[src/rtl/booth_ctrl_pkg.sv]
// Shared definitions for the radix-2 Booth multiplier sequencer.
package booth_ctrl_pkg;

    localparam int DEF_WIDTH = 8;

    typedef enum logic [2:0] {
        IDLE   = 3'd0,
        LOAD_M = 3'd1,
        LOAD_Q = 3'd2,
        TEST   = 3'd3,
        SHIFT  = 3'd4,
        OUT_A  = 3'd5,
        OUT_Q  = 3'd6
    } state_t;

endpackage

[src/rtl/booth_ctrl_iter_cnt.sv]
// Iteration counter for the Booth loop: clear, increment, and a flag on the
// final iteration (count == WIDTH-1).
import booth_ctrl_pkg::*;

module iter_cnt #(
    parameter int WIDTH = DEF_WIDTH,
    parameter int CNT_W = $clog2(WIDTH)
) (
    input  logic clk,
    input  logic reset,
    input  logic clr,
    input  logic inc,
    output logic last
);

    logic [CNT_W-1:0] cnt_q, cnt_d;

    // Clear wins over increment; increment wraps modulo 2^CNT_W.
    always_comb begin
        cnt_d = cnt_q;
        if (clr)
            cnt_d = '0;
        else if (inc)
            cnt_d = cnt_q + 1'b1;
    end

    // Counter register.
    always_ff @(posedge clk or negedge reset) begin
        if (!reset)
            cnt_q <= '0;
        else
            cnt_q <= cnt_d;
    end

    assign last = (cnt_q == CNT_W'(WIDTH - 1));

endmodule

[src/rtl/booth_ctrl.sv]
// Booth multiplier sequencer: walks LOAD_M, LOAD_Q, WIDTH x (TEST, SHIFT),
// OUT_A, OUT_Q and drives the one-hot datapath enables. ld_a/sub in TEST are
// decoded straight from q0/q_m1 so the adder result is captured on the edge
// leaving TEST, one cycle before the shift.
import booth_ctrl_pkg::*;

module booth_ctrl #(
    parameter int WIDTH = DEF_WIDTH,
    parameter int CNT_W = $clog2(WIDTH)
) (
    input  logic clk,
    input  logic reset,
    input  logic start,
    input  logic q0,
    input  logic q_m1,
    output logic busy,
    output logic done,
    output logic ld_m,
    output logic ld_q,
    output logic clr_a,
    output logic ld_a,
    output logic sub,
    output logic shr,
    output logic out_a,
    output logic out_q
);

    state_t state_q, state_d;
    logic   cnt_last;

    iter_cnt #(
        .WIDTH (WIDTH),
        .CNT_W (CNT_W)
    ) u_iter_cnt (
        .clk   (clk),
        .reset (reset),
        .clr   (state_q == LOAD_Q),
        .inc   (state_q == SHIFT),
        .last  (cnt_last)
    );

    // State register.
    always_ff @(posedge clk or negedge reset) begin
        if (!reset)
            state_q <= IDLE;
        else
            state_q <= state_d;
    end

    // Next-state logic; start only matters in IDLE.
    always_comb begin
        state_d = state_q;
        case (state_q)
            IDLE:    if (start) state_d = LOAD_M;
            LOAD_M:  state_d = LOAD_Q;
            LOAD_Q:  state_d = TEST;
            TEST:    state_d = SHIFT;
            SHIFT:   state_d = cnt_last ? OUT_A : TEST;
            OUT_A:   state_d = OUT_Q;
            OUT_Q:   state_d = IDLE;
            default: state_d = IDLE;
        endcase
    end

    // Output decode; every output defaults low so IDLE and reset are all-zero.
    always_comb begin
        busy  = 1'b0;
        done  = 1'b0;
        ld_m  = 1'b0;
        ld_q  = 1'b0;
        clr_a = 1'b0;
        ld_a  = 1'b0;
        sub   = 1'b0;
        shr   = 1'b0;
        out_a = 1'b0;
        out_q = 1'b0;
        case (state_q)
            LOAD_M: begin
                busy = 1'b1;
                ld_m = 1'b1;
            end
            LOAD_Q: begin
                busy  = 1'b1;
                ld_q  = 1'b1;
                clr_a = 1'b1;
            end
            TEST: begin
                busy = 1'b1;
                ld_a = q0 ^ q_m1;
                sub  = q0 & ~q_m1;
            end
            SHIFT: begin
                busy = 1'b1;
                shr  = 1'b1;
            end
            OUT_A: begin
                busy  = 1'b1;
                out_a = 1'b1;
            end
            OUT_Q: begin
                busy  = 1'b1;
                out_q = 1'b1;
                done  = 1'b1;
            end
            default: ;
        endcase
    end

endmodule

[config.mk]
export PLATFORM = ihp-sg13g2
export DESIGN_NAME = booth_ctrl
export DESIGN_NICKNAME = d
export VERILOG_FILES = /design/src/rtl/booth_ctrl_pkg.sv /design/src/rtl/booth_ctrl_iter_cnt.sv /design/src/rtl/booth_ctrl.sv
export SDC_FILE = /design/constraint.sdc
export NUM_CORES = 1
export LEC_CHECK = 0
export BUFFER_PORTS_ARGS = -buffer_cell sg13g2_buf_2
export CAP_MARGIN = 30
export CORE_AREA = 20 20 83 86
export CTS_CLUSTER_DIAMETER = 30
export DETAILED_ROUTE_END_ITERATION = 6
export DIE_AREA = 0 0 103 106
export PLACE_DENSITY = 0.44
export SLEW_MARGIN = 5
export SYNTH_ARGS = -nofsm -noshare
export SYNTH_HDL_FRONTEND = slang
export SYNTH_SLANG_ARGS = --single-unit
[constraint.sdc]
create_clock -name clk -period 0.85 [get_ports clk]
set_clock_uncertainty 0.2 [all_clocks]
set_input_delay 0.1275 -clock clk [delete_from_list [all_inputs] [get_ports clk]]
set_output_delay 0.1275 -clock clk [all_outputs]
set_load 0.01 [all_outputs]
After elaboration in Yosys (flattened, before gate mapping):

Cells that the tools add are included.

* flip-flop bits (word level): 6
* input port bits: 5
* output and inout port bits: 10
* logic and storage cells: 30

* $add $sub $neg: 1
* equal/unequal tests: 8
* multiplexer cells: 13
* bitwise logic cells: 3
* reductions and logical operators: 3

Operators by type and width (count)
* one-hot mux 3 bit (6 select lines): 1
* == test 3 bit, second input constant: 4
* two-way mux 3 bit: 4
* two-way mux 1 bit: 8
* == test 3 x 2 -> 1 bit, second input constant: 2
* OR reduction 6 bit: 1
* adder 3 x 1 -> 3 bit, second input constant: 1
* == test 3 x 1 -> 1 bit, second input constant: 1
* logical NOT 3 bit: 1
* != test 2 bit, second input constant: 1
* nonzero test 2 bit: 1
* bitwise AND 1 bit: 1
* inverter 1 bit: 1
* XOR 1 bit: 1

Logic depth before layout (Yosys ltp):

Gate-level depths: netlist (run 1).

* depth in word-level cells: 3
* mapped depth: 4
* mapped depth without buffers: 3

Modules after synthesis:

Synthesis (run 1) repeated with hierarchy kept, for this count alone.

* cell total of the unflattened synthesis: 42
* area total of the unflattened synthesis: 626.0 um2

By module, submodules not included
* booth_ctrl: times used 1, cells an instance 30, area each 384.7 um2, seq. area each 147.0 um2
* iter_cnt: times used 1, cells an instance 12, area each 241.3 um2, seq. area each 147.0 um2

Least setup slack after synthesis (run 1):

OpenSTA, ideal clock, no wires.

* path kind: register -> output
* start: register state_q[1]
* end: output ld_q
* arrival: 586 ps
* required time: 522 ps
* path slack: -64 ps
* stages on the path, launching flop included: 4
* path buffers: 1
* cells stage by stage: dfrbpq_1 > nor2b_2 > nor2b_2 > buf_1

* cells in the longest elaborated chain, start to end: 2

Ends and longest elaborated chain
* start, declared: line booth_ctrl.sv:28 `state_t state_q, state_d;`
* start signal, assigned: line booth_ctrl.sv:47 `state_q <= state_d;`
* == test 3 x 2 -> 1 bit
* two-way mux 1 bit
* end, declared: line booth_ctrl.sv:19 `output logic ld_q,`

Every way passes these cells.

Worst setup path after layout (run 1):

* start: register state_q[1]
* end: output sub

* cells in the longest elaborated chain, start to end: 2

Ends and longest elaborated chain
* == test 3 x 2 -> 1 bit: line booth_ctrl.sv:77 `case (state_q)`
* two-way mux 1 bit: line booth_ctrl.sv:77
* end, declared: line booth_ctrl.sv:22 `output logic sub,`

Every way passes these cells.

==> flow_summary.yaml, run 1 <==
clock_network:
  clk_latency_ps: 140
  path_clk_slew_ps: 40
  cts_tree: "built"
  htreeDepth: 1
  cts_max_path_buffers: 2
  cts_made_buffers: 3
  cts_root_buf: "buf_2"
  clock-sinks: 6
  cts_hold_buf: 0
floorplan:
  fp.dieW_um: 103
  num_rows: 16
  core_area_sq_um: 3770
  die_h_um: 106
  num_tap_cells: 0
  initial_core_util: 0.207
  io_pins: 15
  die_area_sq_um: 10900
timing:
  fin_crit_ps: 1040
  hold_violations: 0
  grt_setup_unrepaired: "true"
  drv_fanout: 0
  fin_setup_tns_ps: -2030
  fin_ws_ps: -192
  finalMaxSlewViolations: 0
  period_share: 1.23
  fmax_mhz: 959
  tightest_slew_ps: 123
  slew_headroom: 0.951
  hold_slack_ps: 0.507
  setup_viol: 16
synthesis:
  synth_area_leaders: "dfrbpq_1, o21ai_1, buf_16"
  synth-main-ff-cell: "dfrbpq_1"
  yosysUniqueCellTypes: 22
  synthCells: 54
  synth-seq-cells: 6
  synthesis.area_sq_um: 782
  synth_top_area_share: 0.376
  ys_warn_count: 1
  synth_nets: 59
  seq_area_frac_synth: 0.376
  synth_area_per_cell_sq_um: 14.5
  synth_largest_area_cell: "dfrbpq_1"
placement:
  dp_hpwl_mm: 1.31
  dp_cells: 76
  place_ws_ps: -51.7
  gp_congestion: 0.499
  place.port_buffers: 14
  place_area_sq_um: 983
routing:
  vias: 443
  wl_metal2_um: 993
  wirelength_mm: 1.75
  drc: 0
  postRouteAntennaNets: 0
  routedWlPerCell_um: 20.4
  firstDrtPassIters: 2
  route.metal4.wl_um: 0
  routed_via_density: 5.15
  drt_iter0_markers: 15
  dr_wl_metal3_um: 761
power:
  p_leak_nw: 172
  power_mw: 1.72
  vdd_drop_max_mv: 9.64
  p_seq_frac: 0.390
  p_sw_frac: 0.332
  p_per_area_nw_per_um2: 1560
  pwr-share-clk: 0.084
  power.switching_mw: 0.572
  p_int_mw: 1.15
  power_frac_comb: 0.526
global_routing:
  overflow: 0
  grt_pass1_wl_mm: 2.69
  grt_usage: 0.0232
  antenna_found_initial: 0
  grt_max_degree: 9
  grt_pass1_vias: 460
setup_path:
  cp_data_arrival_time_ps: 710
  crit_fanout: 3
  worstPathRequired_ps: 520
  critPathLaunchType: "flip-flop"
  cp-startpoint: "state_q[1]"
  r2r_start: "state_q[1]"
  worst-setup-path-type: "flip-flop to output pin"
  cp-end-kind: "output pin"
final_layout:
  final_cell_mix: "buf_2, buf_1, o21ai_1"
  area_growth_pct: 41.3
  mostFrequentLayoutCell: "buf_2"
  utilization: 0.293
  final-instance-count-excl-fill: 86
  drive_gt1_frac: 0.512
  fillers: 268
  stdcell_area_sq_um: 1100
  final_nets: 92
  num_antenna_cells: 0
hold_path:
  hp-class: "input port to flip-flop"
  hold_start: "start"
flow_run:
  maxCapViolations: 0
run_status:
  violations: "setup timing"
  outcome: "finished with violations"
[Yosys cell counts, types with 2 or more instances]
cell type  number
a22oi_1         2
nand2_1         2
and2_1          3
o21ai_1         7
a21oi_1         3
dfrbpq_1        6
nor2b_2         2
buf_1           2
nor2b_1         5
nor3_1          4
nand3_1         4
inv_1           4
[what timing repair did]
item	4_1_cts	5_1_grt
gates cloned	0	0
setup buffers	6	2
hold endpoints to repair	0	0
endpoints found under the setup margin	14	16
pin swaps	4	3
gates resized for setup	9	5
[state kept, by name (all words and copies together), names as in the netlist]
| signal | count |
|---|---|
| state_q | 3 |
| u_iter_cnt.cnt_q | 3 |
[cell families after synthesis]
| kind of cell | Yosys count | share of synthesized area |
|---|---|---|
| AND/OR/NAND/NOR | 26 | 0.316 |
| AO/OA/AOI/OAI | 12 | 0.144 |
| XOR/XNOR | 1 | 0.0186 |
| flip-flops | 6 | 0.376 |
| buffers and inverters | 9 | 0.146 |
[worst max-delay path: stages, from the launching register on]
cell      delay, ps
dfrbpq_2        200
nor2b_2         130
nand2_2          70
nor3_2           70
buf_2           100
[routing by layer]
layer	share of wire	global-route usage	vias up
Metal5	0	0	-
Metal4	0	0	0
Metal3	0.43	0.0365	0
Metal2	0.57	0.0598	193
Metal1	-	-	250
[power by group through the flow]
stage / combinational [mW] / clock (mW) / sequential [mW]
floorplan: 0.535 / 0 / 0.656
global placement: 0.800 / 0 / 0.669
detailed placement: 0.800 / 0 / 0.667
CTS: 0.877 / 0.149 / 0.668
global route: 0.984 / 0.160 / 0.685
finish: 0.906 / 0.145 / 0.672
[worst paths after layout]
kind	to	slack [ps]	depth (start not counted)
min in group asynchronous	u_iter_cnt.cnt_q[2]	20	1
worst min-delay path	state_q[0]	0.5	3
worst min register to register	u_iter_cnt.cnt_q[1]	140	2
worst max-delay path	sub	-190	4
worst max register to register	u_iter_cnt.cnt_q[2]	-130	5
max in group asynchronous	state_q[2]	400	1
[cell type report]
cell class              count  area [sq um]  share of cell area
clock buffers               4          34.5              0.0312
inverters                   4          32.7              0.0296
multi-input cells          39           410               0.371
flip-flops and latches      6           303               0.274
repair buffers             33           325               0.294
(Power assumes the default switching activity.)
==> inputs of run 2 (changes only) <==
ABC_AREA = 1   (was not set)
PLACE_DENSITY = 0.42   (was 0.44)
==> run 2 against run 1 <==
The run still ends with setup timing unresolved. Worst hold slack improved by 16 ps. Sequential power decreased by 7.1%. Clock power decreased by 8%. First-iteration DRC count decreased by 13%. Clock-buffer cell count decreased by 1. Die area unchanged. Synthesized cell count decreased by 1.9%. Maximum frequency decreased by 1.7%. Critical path type unchanged. Critical endpoint is now shr. Highest routed layer is now Metal4.
==> flow_summary.yaml, run 2 <==
run_status:
  outcome: "finished with violations"
  violations: "setup timing"
clock_network:
  cts_max_path_buffers: 2
  path_clk_slew_ps: 40
  htreeDepth: 1
  cts_tree: "built"
  clock-sinks: 6
  cts_root_buf: "buf_2"
  clk_latency_ps: 140
  cts_made_buffers: 3
global_routing:
  grt_pass1_vias: 464
  antenna_found_initial: 0
  grt_pass1_wl_mm: 2.71
  overflow: 0
  grt_usage: 0.0236
  grt_max_degree: 7
timing:
  setup_viol: 16
  fin_ws_ps: -211
  fin_crit_ps: 1060
  hold_slack_ps: 16.9
  fin_setup_tns_ps: -2400
  tightest_slew_ps: 161
  grt_setup_unrepaired: "true"
  period_share: 1.25
  hold_violations: 0
  fmax_mhz: 943
  drv_fanout: 0
  finalMaxSlewViolations: 0
  slew_headroom: 0.936
final_layout:
  drive_gt1_frac: 0.505
  mostFrequentLayoutCell: "buf_2"
  reg.largest.list: "state_q (3), u_iter_cnt.cnt_q (3)"
  final_cell_mix: "buf_2, buf_1, nor2_2, nand2_1"
  area_growth_pct: 68.9
  fillers: 268
  num_antenna_cells: 0
  final_nets: 104
synthesis:
  yosysUniqueCellTypes: 19
  synth_top_area_share: 0.423
  synth_area_per_cell_sq_um: 13.1
  synth_area_leaders: "dfrbpq_1, nand2_1, nor2_1"
  synth-seq-cells: 6
  synth_nets: 58
  synth-main-ff-cell: "dfrbpq_1"
  synth_common_cells: "nand2_1, inv_1, dfrbpq_1, nor2_1"
  ys_warn_count: 1
  synthesis.area_sq_um: 695
  synthCells: 53
  synth.most_common_cell: "nand2_1"
  seq_area_frac_synth: 0.423
  synth_largest_area_cell: "dfrbpq_1"
power:
  p_leak_nw: 168
  p_int_mw: 1.08
  p_sw_frac: 0.343
  power.switching_mw: 0.563
  power_frac_comb: 0.538
  p_per_area_nw_per_um2: 1400
  power_mw: 1.64
  pwr-share-clk: 0.082
  vdd_drop_max_mv: 4.21
  p_seq_frac: 0.381
setup_path:
  worstPathRequired_ps: 520
  crit_fanout: 5
  cp_data_arrival_time_ps: 730
  cp-end-kind: "output pin"
  critPathLaunchType: "flip-flop"
  worst-setup-path-type: "flip-flop to output pin"
  rrSetupSlack_ps: -160
placement:
  place.port_buffers: 14
  dp_hpwl_mm: 1.32
  gp_congestion: 0.522
  place_ws_ps: -76.5
flow_run:
  maxCapViolations: 0
hold_path:
  hp-class: "input port to asynchronous set/reset pin"
floorplan:
  fp.dieW_um: 103
  die_area_sq_um: 10900
  core_area_sq_um: 3770
  die_h_um: 106
  io_pins: 15
  num_rows: 16
  initial_core_util: 0.184
  num_tap_cells: 0
routing:
  drc: 0
  drt_iter0_markers: 13
  postRouteAntennaNets: 0
  wl_metal2_mm: 1.03
  wirelength_mm: 1.81
  routedWlPerCell_um: 18.6
  vias: 453
  firstDrtPassIters: 4
  routed_via_density: 4.67
  route.metal4.wl_um: 9
  dr_wl_metal3_um: 766
run 2: power by group through the flow:
| stage | sequential [mW] | combinational [mW] | clock (mW) |
|---|---|---|---|
| finish | 0.624 | 0.882 | 0.134 |
| global route | 0.632 | 0.971 | 0.153 |
| CTS | 0.628 | 0.815 | 0.139 |
| detailed placement | 0.633 | 0.653 | 0 |
| global placement | 0.630 | 0.656 | 0 |
| floorplan | 0.636 | 0.333 | 0 |
run 2: logic make-up (layout without fill, tap and decap cells):
logic type | after synthesis | after routing | synth area share
DFF | 6 | 6 | 0.423
and+or+nand+nor | 29 | 29 | 0.358
AOI/OAI and AO/OA | 5 | 5 | 0.0757
xor gates and xnor gates | 2 | 2 | 0.0418
buffers and inverters | 11 | 55 | 0.102
run 2: area by class of cell:
class                   instances  area (sq um)  area share
repair buffers                 43           412       0.351
multi-input cells              36           370       0.315
flip-flops and latches          6           299       0.255
inverters                       9          65.3      0.0556
clock buffers                   3          27.2      0.0232
run 2: worst paths after layout:
path                                     start                  end  cells past startpoint
min in group clk           u_iter_cnt.cnt_q[2]  u_iter_cnt.cnt_q[2]                      3
max in group asynchronous                reset  u_iter_cnt.cnt_q[1]                      1
max                                 state_q[1]                  shr                      5
min                                      reset           state_q[2]                      1
min reg2reg                u_iter_cnt.cnt_q[2]  u_iter_cnt.cnt_q[2]                      3
max reg2reg                         state_q[1]  u_iter_cnt.cnt_q[2]                      7
run 2: metrics by stage:
| stage | instance area, sq um | instances | util |
|---|---|---|---|
| after floorplan | 717 | 53 | - |
| after global placement | 945 | 80 | 0.250 |
| after detailed placement | 945 | 80 | 0.250 |
| after CTS | 1130 | 94 | 0.299 |
| after global routing | 1170 | 97 | 0.311 |
| final | 1170 | 97 | 0.311 |
run 2: timing repair:
item | 4_1_cts | 5_1_grt
setup buffers | 11 | 6
setup endpoints to repair | 16 | 16
hold endpoints to repair | 1 | 0
hold buffers | 1 | 0
pin swaps | 5 | 2
resized for setup | 11 | 9
run 2: critical path: stages (launching register included):
cell      delay, ps
dfrbpq_2        210
buf_2            90
nor2_2           70
nand2_2          90
inv_4            50
buf_8            70
run 2: per-layer routing:
layer	vias up	track usage	part of all wire
Metal1	257	-	-
Metal2	193	0.0589	0.57
Metal3	3	0.0385	0.42
Metal4	0	0	0.0050
Metal5	-	0	0
==> inputs of run 3 (changes only) <==
REMOVE_ABC_BUFFERS = 1   (was not set)
==> run 3 against run 2 <==
The flow still finishes with violations (setup timing). Design area down 0.31%. Worst setup slack better by 31 ps. Worst hold slack better by 6.2 ps. Routed wire length down 11%. Die area unchanged. Global-route usage about the same. Via count down 12%. Cell count down 5.2%. Clock-buffer cell count unchanged. Register-to-register slack about the same. Sequential power about the same. Critical endpoint is now sub.
==> flow_summary.yaml, run 3 (same netlist as run 2, synthesis figures left out) <==
run_status:
  outcome: "finished with violations"
  violations: "setup timing"
final_layout:
  multi_input_area_sq_um: 386
  final_cell_mix: "buf_2, buf_1, nor2_2"
  area_growth_pct: 68.4
  utilization: 0.310
  final-instance-count-excl-fill: 92
  regArea_sq_um: 299
  fillers: 264
  drive_gt1_frac: 0.565
  reg.largest.list: "state_q (3), u_iter_cnt.cnt_q (3)"
  final_nets: 99
  mostFrequentLayoutCell: "buf_2"
  num_antenna_cells: 0
setup_path:
  rr_endpoint: "state_q[2]"
  worstPathCellList: "nand2_2, inv_2, nand2_2, nor3_2, buf_2"
  rrSetupSlack_ps: -150
  worstPathRequired_ps: 520
  reg2reg_depth: 8
  r2r_start: "state_q[1]"
  critPathLaunchType: "flip-flop"
  cp-startpoint: "state_q[1]"
  worst_path_max_delay_cell: "dfrbpq_2"
  cp_data_arrival_time_ps: 700
  cp_common_cell: "nand2_2"
  crit_fanout: 6
  max_stage_delay_ps: 220
  worst-setup-path-type: "flip-flop to output pin"
  cp-end-kind: "output pin"
  worstSetupPathDepth: 5
  crit_buf_inv: 2
  crit_family: "flip-flops"
  worstSetupEndpoint: "sub"
routing:
  firstDrtPassIters: 3
  routed_via_density: 4.33
  routedWlPerCell_um: 17.6
  drt_iter0_markers: 7
  vias: 398
  drc: 0
  postRouteAntennaNets: 0
  wirelength_mm: 1.62
clock_network:
  path_clk_slew_ps: 40
  clock-sinks: 6
  cts_tree: "built"
  clk_latency_ps: 140
  cts_root_buf: "buf_2"
  htreeDepth: 1
  cts_max_path_buffers: 2
  cts_made_buffers: 3
placement:
  dp_hpwl_mm: 1.24
  place_ws_ps: -91.9
  gp_congestion: 0.484
  dp_cells: 78
  place.port_buffers: 14
timing:
  fmax_mhz: 972
  fin_ws_ps: -179
  finalMaxSlewViolations: 0
  tightest_slew_ps: 190
  grt_setup_unrepaired: "true"
  slew_headroom: 0.924
  drv_fanout: 0
  fin_crit_ps: 1030
  hold_violations: 0
  period_share: 1.21
  setup_viol: 16
floorplan:
  initial_core_util: 0.184
  die_area_sq_um: 10900
  die_h_um: 106
  core_area_sq_um: 3770
  fp.dieW_um: 103
  io_pins: 15
  num_tap_cells: 0
  num_rows: 16
flow_run:
  maxCapViolations: 0
global_routing:
  grt_pass1_wl_mm: 2.74
  grt_max_degree: 7
  grt_usage: 0.0241
  overflow: 0
  antenna_found_initial: 0
  grt_pass1_vias: 441
power:
  vdd_drop_max_mv: 6.53
  p_leak_nw: 169
  p_per_area_nw_per_um2: 1390
hold_path:
  hp-class: "input port to asynchronous set/reset pin"
run 3: changes by cell type in the layout (fill, tap and decap cells not counted), sizes merged:
cell and change:
buf -5
run 3: layout make-up:
type                       count  area share
timing repair buffer          38       0.338
inverter                       9      0.0527
sequential                     6       0.256
clock buffer                   3      0.0233
multi-input combinational     36       0.330
run 3: worst register-to-register path: stages, from the launching register on:
cell	delay (ps)
dfrbpq_2	220
nand2_2	70
inv_2	40
nand2_2	60
buf_1	80
buf_1	60
buf_1	60
nor2b_1	70
nand2_1	30
run 3: how the worst min path moves through the flow:
| stage | start | endpoint | slack [ps] |
|---|---|---|---|
| 6_report | reset | state_q[1] | 20 |
| 5_1_grt | reset | state_q[1] | 9 |
| 4_1_cts | reset | state_q[1] | 20 |
| 3_5_place_dp | start | state_q[0] | 110 |
| 3_3_place_gp | start | state_q[0] | 110 |
| 2_1_floorplan | reset | state_q[0] | 20 |
run 3: metal layers:
metal	track usage	routed length [um]
Metal2	0.0621	1010
Metal3	0.0379	601
Metal4	0	8
Metal5	0	0
run 3: timing repair:
action | CTS | global route
hold endpoints to repair | 1 | 0
hold buffers | 1 | 0
endpoints found under the setup margin | 16 | 16
pin swaps | 8 | 3
cloned | 0 | 0
setup buffers | 8 | 3
resized for setup | 23 | 3
run 3: metrics by stage:
stage | area [sq um] | TNS [ps] | hold slack, ps | total power [mW]
after floorplan | 680 | -84.2 | 24.5 | 0.930
after global placement | 920 | -836 | 114 | 1.26
after detailed placement | 920 | -743 | 110 | 1.25
after CTS | 1140 | -1790 | 16.5 | 1.60
after global routing | 1170 | -2890 | 9.32 | 1.77
final | 1170 | -1950 | 23.1 | 1.63
run 3: where the power goes:
group	switching [mW]	internal (mW)
Combinational	0.420	0.462
Clock	0.0596	0.0692
Sequential	0.0691	0.552
